[src/rtl/i2c_pkg.sv]
// Shared types and helpers for the I2C burst sequencer.
package i2c_pkg;

    typedef enum logic [2:0] {
        StIdle,
        StDevW,
        StReg,
        StDataW,
        StDevR,
        StDataR,
        StFin
    } seq_state_e;

    localparam logic I2C_DIR_W = 1'b0;
    localparam logic I2C_DIR_R = 1'b1;

    // Address byte as it appears on the wire: 7-bit address followed by R/W bit.
    function automatic logic [7:0] addr_byte(input logic [6:0] dev, input logic dir);
        return {dev, dir};
    endfunction

endpackage

[src/rtl/i2c_byte_fifo.sv]
// Synchronous byte FIFO with full/empty flags and a single-cycle flush.
// Push while full and pop while empty are ignored; rdata reads 0 when empty.
module i2c_byte_fifo #(
    parameter int unsigned DEPTH = 32
) (
    input  logic       clk,
    input  logic       rst,
    input  logic       flush,
    input  logic       push,
    input  logic [7:0] wdata,
    input  logic       pop,
    output logic [7:0] rdata,
    output logic       full,
    output logic       empty
);
    localparam int unsigned AW = $clog2(DEPTH);

    logic [7:0]  mem [DEPTH];
    logic [AW:0] wptr_q;
    logic [AW:0] rptr_q;
    logic        do_push;
    logic        do_pop;

    // Extra pointer MSB distinguishes full from empty when the indices match.
    always_comb begin
        empty   = (wptr_q == rptr_q);
        full    = (wptr_q[AW] != rptr_q[AW]) && (wptr_q[AW-1:0] == rptr_q[AW-1:0]);
        do_push = push && !full;
        do_pop  = pop && !empty;
        rdata   = empty ? 8'h00 : mem[rptr_q[AW-1:0]];
    end

    // Pointer update; flush discards all contents.
    always_ff @(posedge clk or posedge rst) begin
        if (rst) begin
            wptr_q <= '0;
            rptr_q <= '0;
        end else if (flush) begin
            wptr_q <= '0;
            rptr_q <= '0;
        end else begin
            if (do_push) wptr_q <= wptr_q + 1'b1;
            if (do_pop)  rptr_q <= rptr_q + 1'b1;
        end
    end

    // Storage write; contents need no reset since the pointers gate visibility.
    always_ff @(posedge clk) begin
        if (do_push && !flush) mem[wptr_q[AW-1:0]] <= wdata;
    end

endmodule

[src/rtl/i2c_burst_sequencer.sv]
// Command-level front end for the I2C byte engine: expands one host command into the
// ordered slot stream (addr+W, reg, data... or addr+W, reg, restart addr+R, read data).
// Optional feature macro: I2C_SEQ_TIMEOUT_EN enables the engine-response watchdog.
module i2c_burst_sequencer
    import i2c_pkg::*;
#(
    parameter int unsigned DEPTH    = 32,
    parameter int unsigned LEN_W    = 6,
    parameter int unsigned TOUT_CYC = 4096
) (
    input  logic             clk,
    input  logic             rst,
    input  logic             cmd_valid,
    output logic             cmd_ready,
    input  logic             cmd_rd,
    input  logic [6:0]       cmd_dev,
    input  logic [7:0]       cmd_reg,
    input  logic [LEN_W-1:0] cmd_len,
    input  logic             tx_wr,
    input  logic [7:0]       tx_wdata,
    output logic             tx_full,
    input  logic             rx_rd,
    output logic [7:0]       rx_rdata,
    output logic             rx_empty,
    output logic             eng_req,
    output logic [7:0]       eng_byte,
    output logic             eng_rd,
    output logic             eng_restart,
    output logic             eng_last,
    input  logic             eng_ack,
    input  logic             eng_nack,
    input  logic [7:0]       eng_rx_byte,
    output logic             busy,
    output logic             done,
    output logic             err
);
    localparam logic [LEN_W-1:0] LEN_MAX = LEN_W'(DEPTH);

    seq_state_e       state_q, state_d;
    logic [LEN_W-1:0] cnt_q, cnt_d;
    logic [6:0]       dev_q, dev_d;
    logic [7:0]       reg_q, reg_d;
    logic             rd_q, rd_d;
    logic             err_q, err_d;

    logic       tx_pop, tx_flush, tx_empty;
    logic [7:0] tx_head;
    logic       rx_push, rx_full;
    logic       slot_active, abort, ack, timeout;

    i2c_byte_fifo #(.DEPTH(DEPTH)) u_tx_fifo (
        .clk   (clk),
        .rst   (rst),
        .flush (tx_flush),
        .push  (tx_wr),
        .wdata (tx_wdata),
        .pop   (tx_pop),
        .rdata (tx_head),
        .full  (tx_full),
        .empty (tx_empty)
    );

    i2c_byte_fifo #(.DEPTH(DEPTH)) u_rx_fifo (
        .clk   (clk),
        .rst   (rst),
        .flush (1'b0),
        .push  (rx_push),
        .wdata (eng_rx_byte),
        .pop   (rx_rd),
        .rdata (rx_rdata),
        .full  (rx_full),
        .empty (rx_empty)
    );

`ifdef I2C_SEQ_TIMEOUT_EN
    localparam int unsigned TW = $clog2(TOUT_CYC + 1);
    logic [TW-1:0] tout_q;

    // Watchdog: counts consecutive cycles of an outstanding, unanswered request.
    always_ff @(posedge clk or posedge rst) begin
        if (rst)                                    tout_q <= '0;
        else if (eng_req && !eng_ack && !eng_nack)  tout_q <= tout_q + 1'b1;
        else                                        tout_q <= '0;
    end

    assign timeout = eng_req && !eng_ack && !eng_nack && (tout_q == TW'(TOUT_CYC - 1));
`else
    assign timeout = 1'b0;
`endif

    // Engine-facing outputs decoded from state only, so reset clears them asynchronously.
    always_comb begin
        eng_req     = 1'b0;
        eng_byte    = 8'h00;
        eng_rd      = 1'b0;
        eng_restart = 1'b0;
        eng_last    = 1'b0;
        unique case (state_q)
            StDevW: begin
                eng_req  = 1'b1;
                eng_byte = addr_byte(dev_q, I2C_DIR_W);
            end
            StReg: begin
                eng_req  = 1'b1;
                eng_byte = reg_q;
                eng_last = (cnt_q == '0);
            end
            StDevR: begin
                eng_req     = 1'b1;
                eng_byte    = addr_byte(dev_q, I2C_DIR_R);
                eng_restart = 1'b1;
            end
            StDataW: begin
                eng_req  = !tx_empty;
                eng_byte = tx_head;
                eng_last = (cnt_q == LEN_W'(1));
            end
            StDataR: begin
                eng_req  = !rx_full;
                eng_rd   = 1'b1;
                eng_last = (cnt_q == LEN_W'(1));
            end
            default: ;
        endcase
    end

    // Status outputs.
    always_comb begin
        cmd_ready = (state_q == StIdle);
        busy      = (state_q != StIdle);
        done      = (state_q == StFin);
        err       = err_q;
    end

    // Next-state logic; nack (or timeout) takes priority over ack in any slot state.
    always_comb begin
        state_d  = state_q;
        cnt_d    = cnt_q;
        dev_d    = dev_q;
        reg_d    = reg_q;
        rd_d     = rd_q;
        err_d    = err_q;
        tx_pop   = 1'b0;
        tx_flush = 1'b0;
        rx_push  = 1'b0;

        slot_active = (state_q == StDevW) || (state_q == StReg) || (state_q == StDevR) ||
                      (state_q == StDataW) || (state_q == StDataR);
        abort = slot_active && (eng_nack || timeout);
        ack   = eng_req && eng_ack && !eng_nack;

        case (state_q)
            StIdle: begin
                if (cmd_valid) begin
                    dev_d = cmd_dev;
                    reg_d = cmd_reg;
                    rd_d  = cmd_rd;
                    cnt_d = cmd_len;
                    err_d = 1'b0;
                    if (cmd_len > LEN_MAX) begin
                        err_d   = 1'b1;
                        state_d = StFin;
                    end else begin
                        state_d = StDevW;
                    end
                end
            end
            StFin: state_d = StIdle;
            default: begin
                if (abort) begin
                    state_d  = StFin;
                    err_d    = 1'b1;
                    tx_flush = 1'b1;
                end else if (ack) begin
                    case (state_q)
                        StDevW: state_d = StReg;
                        StReg: begin
                            if (cnt_q == '0) state_d = StFin;
                            else if (rd_q)   state_d = StDevR;
                            else             state_d = StDataW;
                        end
                        StDevR: state_d = StDataR;
                        StDataW: begin
                            tx_pop = 1'b1;
                            cnt_d  = cnt_q - 1'b1;
                            if (cnt_q == LEN_W'(1)) state_d = StFin;
                        end
                        StDataR: begin
                            rx_push = 1'b1;
                            cnt_d   = cnt_q - 1'b1;
                            if (cnt_q == LEN_W'(1)) state_d = StFin;
                        end
                        default: ;
                    endcase
                end
            end
        endcase
    end

    // State and command registers.
    always_ff @(posedge clk or posedge rst) begin
        if (rst) begin
            state_q <= StIdle;
            cnt_q   <= '0;
            dev_q   <= '0;
            reg_q   <= '0;
            rd_q    <= 1'b0;
            err_q   <= 1'b0;
        end else begin
            state_q <= state_d;
            cnt_q   <= cnt_d;
            dev_q   <= dev_d;
            reg_q   <= reg_d;
            rd_q    <= rd_d;
            err_q   <= err_d;
        end
    end

endmodule

[config.mk]
export PLATFORM = asap7
export DESIGN_NAME = i2c_burst_sequencer
export DESIGN_NICKNAME = d
export VERILOG_FILES = /design/src/rtl/i2c_pkg.sv /design/src/rtl/i2c_byte_fifo.sv /design/src/rtl/i2c_burst_sequencer.sv
export SDC_FILE = /design/constraint.sdc
export NUM_CORES = 1
export LEC_CHECK = 0
export BUFFER_PORTS_ARGS = -buffer_cell BUFx2_ASAP7_75t_R
export CAP_MARGIN = 20
export CORE_MARGIN = 1.2
export CORE_UTILIZATION = 50
export CORNER = BC
export DETAILED_ROUTE_END_ITERATION = 12
export GPL_TIMING_DRIVEN = 1
export PLACE_DENSITY = 0.68
export REMOVE_ABC_BUFFERS = 1
export SLEW_MARGIN = 20
export SYNTH_ARGS = -nofsm -noshare
export SYNTH_HDL_FRONTEND = slang
export SYNTH_SLANG_ARGS = --single-unit
[constraint.sdc]
# times in ps, capacitances in fF
create_clock -name clk -period 700 [get_ports clk]
set_clock_uncertainty 10 [all_clocks]
set_input_delay 105 -clock clk [delete_from_list [all_inputs] [get_ports clk]]
set_output_delay 105 -clock clk [all_outputs]
set_load 1 [all_outputs]
==> results of run 1 <==
-- path summary, 6_finish.rpt --
kind | slack, ps | start | to | depth (start not counted)
max | 93 | u_tx_fifo.rptr_q[1] | eng_byte[2] | 8
min | 25 | u_tx_fifo.mem[5][5] | u_tx_fifo.mem[5][5] | 1
max reg2reg | 250 | state_q[2] | u_tx_fifo.mem[12][2] | 8
min reg2reg | 25 | u_tx_fifo.mem[5][5] | u_tx_fifo.mem[5][5] | 1
max in group asynchronous | 593 | rst | dev_q[5] | 3
min in group asynchronous | 53 | rst | cnt_q[2] | 3
-- area by class of cell --
type,instances,area share (%)
tie,50,0.535
tap,261,1.86
clock inverter,12,0.336
inverter,300,3.23
clock buffer,44,2.83
timing repair buffer,89,1.76
multi-input combinational,2042,48.3
sequential,562,41.2
-- metal layers --
layer	track usage [%]	wire length (µm)	vias to the layer above	part of all wire [%]
M3	21.0	4130	1582	48
M6	0	5	0	0.058
M4	2.52	911	151	11
M5	1.28	150	8	1.7
M7	0	0	-	0
M2	26.2	3480	15000	40
M1	-	-	10400	-
-- sequential cells by signal, indices dropped and copies added, names as in the netlist --
register	count
u_tx_fifo.rptr_q	6
state_q	3
u_rx_fifo.rptr_q	6
u_rx_fifo.mem	256
reg_q	8
err	1
u_rx_fifo.wptr_q	6
dev_q	7
u_tx_fifo.wptr_q	6
u_tx_fifo.mem	256
cnt_q	6
rd_q	1
-- power groups by stage --
stage / Clock (W) / Combinational, W / Sequential (W)
6_report: 0.000922 / 0.00171 / 0.00199
5_1_grt: 0.000959 / 0.00178 / 0.00201
4_1_cts: 0.000928 / 0.00168 / 0.00200
3_5_place_dp: 0 / 0.00168 / 0.00204
3_3_place_gp: 0 / 0.00167 / 0.00204
2_1_floorplan: 0 / 0.00137 / 0.00208
-- synth_stat cells, types with 4 or more instances --
master and n:
DFFHQNx1 512, NAND2x1 436, AO21x1 341, NOR2x1 330, INVx1 299, OA211x2 251, BUFx2 246, OA21x2 191
OR3x1 124, AND3x1 101, DFFASRHQNx1 50, BUFx6f 43, OAI21x1 41, AO21x2 39, AND2x2 26, AND4x1 26
OR4x1 21, BUFx3 18, AO221x1 17, XNOR2x2 17, OA33x2 14, OR2x2 14, OR5x1 9, XOR2x2 9
AOI21x1 6, OAI22x1 6, AND5x1 4, AO22x1 4, AO32x1 4, BUFx4f 4, NAND3x1 4
-- cells by family (layout without fill, tap and decap cells) --
| logic type | count (synthesis) | count (layout) | synth area share (%) |
|---|---|---|---|
| xor gates and xnor gates | 26 | 26 | 1.03 |
| buffers and inverters | 611 | 445 | 9.74 |
| and+or+nand+nor | 1096 | 1096 | 24.0 |
| AOI/OAI and AO/OA | 920 | 920 | 23.6 |
| DFF | 562 | 562 | 41.6 |
| other | 1 | 50 | 0.0108 |
-- through the flow --
step / setup TNS (ps) / power [W]
CTS: 0 / 0.00461
floorplan: -77601 / 0.00346
finish: 0 / 0.00463
global route: 0 / 0.00475
global placement: 0 / 0.00371
detailed placement: 0 / 0.00372
==> flow_summary.yaml, run 1 <==
critical_path:
  crit_path_end_kind: "output pin"
  required_ps: 585
  cp.buffers_inverters: 3
  crit_family: "compound AO/OA/AOI/OAI gates"
  critPathLaunchType: "register"
  cp_slowest_stage_delay_ps: 62
  slowest_stage: "BUFx6f"
  cp_data_arrival_time_ps: 492
  cp_max_fo: 98
  path_class: "register to output pin"
  worstPathCellList: "BUFx6f, BUFx6f, OA211x2, OA33x2, AO21x1, OA211x2, AO221x1, BUFx2"
synth:
  synth_seq_cells: 562
  syn_avg_cell_area_um2: 0.126
  yosysTopAreaCell: "DFFHQNx1"
  yosys-top-cells-area: "DFFHQNx1, NAND2x1, AO21x1, OA211x2, NOR2x1"
  ys_seq_area_share_pct: 41.6
  netlist_area_um2: 405
  synth-warning-count: 1
  synth_top_area_share_pct: 36.9
  synthArstFlopShare_pct: 8.90
  syn_inst: 3216
  ys_types: 38
  synthFlopType: "DFFHQNx1"
clock_network:
  holdBufCountCts: 0
  cts.sinks: 562
  cts_resized: 0
  tritoncts: "built"
  cts_setup_buffers: 0
  ctsLongestPathBuffers: 3
  numCtsBuffers: 30
  clk_pin_slew_ps: 15
  root_buffer: "BUFx8"
  clock_latency_ps: 80
  cts.htree.levels: 1
detailed_routing:
  wire_per_inst_um: 2.58
  vias_per_cell: 8.05
  wl_um: 8680
  dr.pass1.iters: 4
  drtIter0Drc: 734
  num_vias: 27100
  detail-route-antenna-nets: 0
  drc: 0
final_layout:
  mostFrequentLayoutCells: "DFFHQNx1, NAND2x1, AO21x1, NOR2x1, INVx1"
  fillers: 3960
  drive_above_1_share_pct: 22.9
  area_growth_pct: 0.897
  final_common_cell: "DFFHQNx1"
  multi_input_area_um2: 197
  nets: 3120
  antenna_cells: 0
  seqCellArea_um2: 168
  design_area_um2: 408
  final_util_pct: 51.2
  fin_cells: 3360
sta:
  report.final.hold_viol_count: 0
  fmax_mhz: 1650
  whs_ps: 25.1
  period_minus_slack_ps: 607
  finalWorstSetupSlack_ps: 92.8
  report.final.slew_viol_count: 0
  min_period_over_period_pct: 86.7
  setup_viol: 0
  rsz0062_at_grt: "false"
  maxSlewHeadroom_pct: 16.1
  worst_slew_pin_slew_ps: 268
global_route:
  grt_overflow: 0
  grt_pass1_wl_um: 13200
  grt_pass1_vias: 24000
  grt_max_degree: 99
  grt_usage_pct: 10.5
placement:
  place_inst: 3302
  io_buffers: 70
  pre_cts_ws_ps: 208
  place_area_um2: 395
  place_congestion: 0.594
  dp_hpwl_um: 5620
floorplan:
  io_pins: 71
  core_area_um2: 798
  dieWidth_um: 30.9
  start_util_pct: 50.8
  dieArea_um2: 952
  die_h_um: 30.9
  num_rows: 104
run:
  cap_violations: 0
power:
  p_comb_share_pct: 37.0
  powerDensity_nw_per_um2: 11300
  vdd_drop_max_mv: 3.26
  p_int_w: 0.00312
  leakagePower_nw: 264
  p_seq_share_pct: 43.0
  swShare_pct: 32.5
  clockPowerShare_pct: 19.9
  switchingPower_w: 0.00151
status:
  outcome: "complete, no violations"
min_path:
  hold_class: "register to register"
Note: power is estimated with default switching activity, not from simulation.
==> run 2: changes to the inputs <==
- BUFFER_PORTS_ARGS: -buffer_cell BUFx2_ASAP7_75t_R -> -buffer_cell BUFx3_ASAP7_75t_R
==> run 2 against run 1 <==
Design area hardly changed. Count of clock-buffer cells in the layout is 4 lower. Routed wire length stayed put. Critical path depth is 1 higher. Cell count is 0.18% lower. Hold slack hardly changed. Register-to-register slack hardly changed. Global-route usage hardly changed. Highest routed layer is now M5.
==> flow_summary.yaml, run 2 (synthesis gave the netlist of run 1 again) <==
sta:
  min_period_over_period_pct: 80.3
  period_minus_slack_ps: 562
  rsz0062_at_grt: "false"
  report.final.slew_viol_count: 0
  maxSlewHeadroom_pct: 29.5
  finalSetupTns_ps: 0
  whs_ps: 25.1
  worst_slew_pin_slew_ps: 226
  setup_viol: 0
  report.final.hold_viol_count: 0
  fmax_mhz: 1780
power:
  p_total_w: 0.00458
  p_int_w: 0.00309
  vdd_drop_max_mv: 4.21
  swShare_pct: 32.6
  p_comb_share_pct: 37.5
  switchingPower_w: 0.00149
  leakagePower_nw: 264
  p_seq_share_pct: 43.4
  powerDensity_nw_per_um2: 11200
  clockPowerShare_pct: 19.1
final_layout:
  area_growth_pct: 0.828
  final_common_cell: "DFFHQNx1"
  antenna_cells: 0
  seqCellArea_um2: 168
  fillers: 3982
  fin_cells: 3354
  multi_input_area_um2: 197
  mostFrequentLayoutCells: "DFFHQNx1, NAND2x1, AO21x1, NOR2x1, INVx1"
  final_util_pct: 51.2
  drive_above_1_share_pct: 22.8
  nets: 3117
critical_path:
  critPathLaunchType: "register"
  crit_path_end_kind: "output pin"
  required_ps: 585
  cp_data_arrival_time_ps: 447
  cp_max_fo: 68
  path_class: "register to output pin"
  r2r_slack_ps: 251
placement:
  io_buffers: 70
  place_inst: 3301
  place_congestion: 0.593
  dp_hpwl_um: 5630
detailed_routing:
  wire_per_inst_um: 2.59
  detail-route-antenna-nets: 0
  dr.pass1.iters: 4
  wl_m4_um: 794
  highest_layer: "M5"
  drtIter0Drc: 662
  num_vias: 27200
  wl_um: 8680
  wl_m3_um: 4230
  m2_length_um: 3470
  drc: 0
  vias_per_cell: 8.11
global_route:
  grt_pass1_wl_um: 13100
  grt_pass1_vias: 23800
  grt_overflow: 0
  grt_max_degree: 121
  grt_usage_pct: 10.5
min_path:
  hold_class: "register to register"
run:
  cap_violations: 0
floorplan:
  die_h_um: 30.9
  core_area_um2: 798
  io_pins: 71
  dieWidth_um: 30.9
  num_rows: 104
  start_util_pct: 50.8
  dieArea_um2: 952
clock_network:
  cts_resized: 0
  cts_setup_buffers: 0
  tritoncts: "built"
  ctsLongestPathBuffers: 3
  clock_latency_ps: 81
  root_buffer: "BUFx8"
  cts.sinks: 562
  holdBufCountCts: 0
  numCtsBuffers: 30
  cts.htree.levels: 1
  clk_pin_slew_ps: 15
status:
  outcome: "complete, no violations"
## run 2: cell types whose count changed in the layout (fill, tap and decap cells not counted), moves of 3 or more
cell / change
BUFx2: -70
BUFx8: -3
INVx5: -3
BUFx3: +69
INVx2: +3
## run 2: power groups by stage
stage | combinational (W) | clock, W | sequential, W
3_3_place_gp | 0.00169 | 0 | 0.00203
6_report | 0.00172 | 0.000873 | 0.00199
5_1_grt | 0.00178 | 0.000913 | 0.00200
3_5_place_dp | 0.00170 | 0 | 0.00203
4_1_cts | 0.00170 | 0.000880 | 0.00199
2_1_floorplan | 0.00137 | 0 | 0.00208
## run 2: worst max-delay path: stages, from the launching register on
cell and delay [ps]:
DFFASRHQNx1 40, BUFx3 48, INVx1 69, BUFx3 48, OA211x2 43, OR3x1 22, AND3x1 13, OR3x1 24
AND3x1 15, BUFx3 13
## run 2: final cells by class
| class | instances | share of cell area (%) |
|---|---|---|
| sequential | 562 | 41.2 |
| inverter | 300 | 3.23 |
| tap | 261 | 1.86 |
| multi-input combinational | 2042 | 48.3 |
| clock inverter | 13 | 0.389 |
| clock buffer | 40 | 2.57 |
| timing repair buffer | 86 | 1.90 |
| tie | 50 | 0.536 |
## run 2: metrics by stage
stage	worst slack [ps]	cell area, µm²
6_report	138	408
5_1_grt	128	408
4_1_cts	144	408
3_5_place_dp	232	396
3_3_place_gp	236	396
2_1_floorplan	-270	381
## run 2: final timing paths
kind,startpoint,end,depth (start not counted)
max,u_rx_fifo.rptr_q[1],rx_rdata[4],9
min,u_tx_fifo.mem[5][5],u_tx_fifo.mem[5][5],1
max reg2reg,state_q[2],u_tx_fifo.mem[12][6],8
min reg2reg,u_tx_fifo.mem[5][5],u_tx_fifo.mem[5][5],1
max in group asynchronous,rst,u_tx_fifo.rptr_q[0],3
min in group asynchronous,rst,cnt_q[3],3
## run 2: routing by layer
layer	vias up	track usage [%]
M7	-	0
M5	0	1.53
M4	129	1.69
M2	15200	26.0
M3	1529	21.7
M6	0	0
M1	10400	-
==> run 3: changes to the inputs <==
- clock period: 700 -> 540 ps (I/O delays scaled with it)
==> run 3 against run 2 <==
The run now ends with slew limit, setup timing unresolved. Non-clock buffer count up 2. Via count down 1.3%. Critical path depth down 2. Cell count about the same. Register-to-register slack worse by 99 ps. Design area up 0.10%. Hold slack worse by 19 ps. Routed wire length down 3.8%. Total power up 30%. First-iteration DRC count up 16%. Combinational power up 30%. Critical endpoint is now eng_byte[0].
==> flow_summary.yaml, run 3 (synthesis gave the netlist of run 1 again) <==
placement:
  dp_hpwl_um: 5280
  io_buffers: 70
  place_congestion: 0.575
  place_inst: 3303
critical_path:
  r2r_slack_ps: 153
  critPathLaunchType: "register"
  cp_data_arrival_time_ps: 539
  worstPathCellList: "BUFx6f, OA211x2, OR3x1, AND3x1, OR4x1, AO32x1, BUFx3"
  cp_slowest_stage_delay_ps: 120
  cp_max_fo: 140
  path_class: "register to output pin"
  crit_path_end_kind: "output pin"
  required_ps: 449
  slowest_stage: "OA211x2"
floorplan:
  core_area_um2: 798
  io_pins: 71
  num_rows: 104
  dieWidth_um: 30.9
  dieArea_um2: 952
  die_h_um: 30.9
  start_util_pct: 50.8
detailed_routing:
  detail-route-antenna-nets: 0
  num_vias: 26800
  wl_um: 8350
  vias_per_cell: 8.00
  dr.pass1.iters: 6
  wire_per_inst_um: 2.49
  drtIter0Drc: 767
  drc: 0
run:
  cap_violations: 0
clock_network:
  cts.htree.levels: 1
  root_buffer: "BUFx8"
  ctsLongestPathBuffers: 3
  clock_latency_ps: 80
  tritoncts: "built"
  cts_resized: 0
  holdBufCountCts: 0
  cts.sinks: 562
  clk_pin_slew_ps: 15
  numCtsBuffers: 28
  cts_setup_buffers: 0
final_layout:
  mostFrequentLayoutCells: "DFFHQNx1, NAND2x1, AO21x1, NOR2x1, INVx1"
  fillers: 4002
  final_common_cell: "DFFHQNx1"
  fin_cells: 3355
  antenna_cells: 0
  drive_above_1_share_pct: 22.8
  nets: 3117
  area_growth_pct: 0.933
global_route:
  grt_overflow: 0
  grt_pass1_vias: 23300
  grt_usage_pct: 10.1
  grt_max_degree: 141
  grt_pass1_wl_um: 12700
sta:
  report.final.hold_viol_count: 0
  whs_ps: 6.00
  finalWorstSetupSlack_ps: -90.3
  worst_slew_pin_slew_ps: 523
  report.final.slew_viol_count: 116
  maxSlewHeadroom_pct: -63.3
  setup_viol: 8
  rsz0062_at_grt: "false"
  min_period_over_period_pct: 117
  fmax_mhz: 1590
  period_minus_slack_ps: 630
power:
  p_total_w: 0.00596
  leakagePower_nw: 265
  vdd_drop_max_mv: 5.15
  powerDensity_nw_per_um2: 14600
status:
  violations: "slew limit, setup timing"
  outcome: "finished with violations"
min_path:
  hold_class: "input port to register"
-- run 3: area by class of cell --
type / count / area (µm²) / share of cell area, %
Timing Repair Buffer: 88 / 8.11 / 1.98
Clock inverter: 8 / 0.583 / 0.143
Inverter: 300 / 13.2 / 3.23
Multi-Input combinational cell: 2042 / 197 / 48.2
Tie cell: 50 / 2.19 / 0.535
Clock buffer: 44 / 11.6 / 2.83
Sequential cell: 562 / 168 / 41.2
Tap cell: 261 / 7.61 / 1.86
-- run 3: routing by layer --
| metal | up-vias | wire [µm] | global-route usage [%] |
|---|---|---|---|
| M1 | 10400 | - | - |
| M2 | 14900 | 3260 | 24.3 |
| M3 | 1446 | 4250 | 21.9 |
| M4 | 124 | 700 | 1.51 |
| M5 | 6 | 140 | 1.18 |
| M6 | 0 | 1 | 0 |
| M7 | - | 0 | 0 |
-- run 3: through the flow --
step | setup WS (ps) | utilization [%] | area (µm²) | TNS [ps]
after global placement | 148 | 49.7 | 396 | 0
final | -90.3 | 51.2 | 409 | -651
after floorplan | -406 | - | 381 | -166862
after global routing | 27.0 | 51.2 | 409 | 0
after CTS | 54.9 | 51.2 | 409 | 0
after detailed placement | 141 | 49.7 | 396 | 0
-- run 3: worst paths after layout --
path                                startpoint              endpoint  depth (start not counted)
max                        u_tx_fifo.rptr_q[1]           eng_byte[0]                          7
min                                 cmd_dev[4]              dev_q[4]                          2
max reg2reg                u_tx_fifo.rptr_q[1]  u_tx_fifo.mem[20][6]                          8
min reg2reg                u_tx_fifo.mem[5][7]   u_tx_fifo.mem[5][7]                          1
max in group asynchronous                  rst   u_tx_fifo.wptr_q[1]                          3
min in group asynchronous                  rst              cnt_q[3]                          3
-- run 3: power by group --
group	internal, W	switching [W]
Clock	0.000611	0.000550
Sequential	0.00220	0.000348
Combinational	0.00124	0.00101
Total	0.00405	0.00190
-- run 3: worst max-delay path: cells and delay by family, from the launching register on --
kind / cells / cell delay (ps)
compound gates: 2 / 146
simple gates: 3 / 69
flops: 1 / 50
buf+inv: 2 / 42
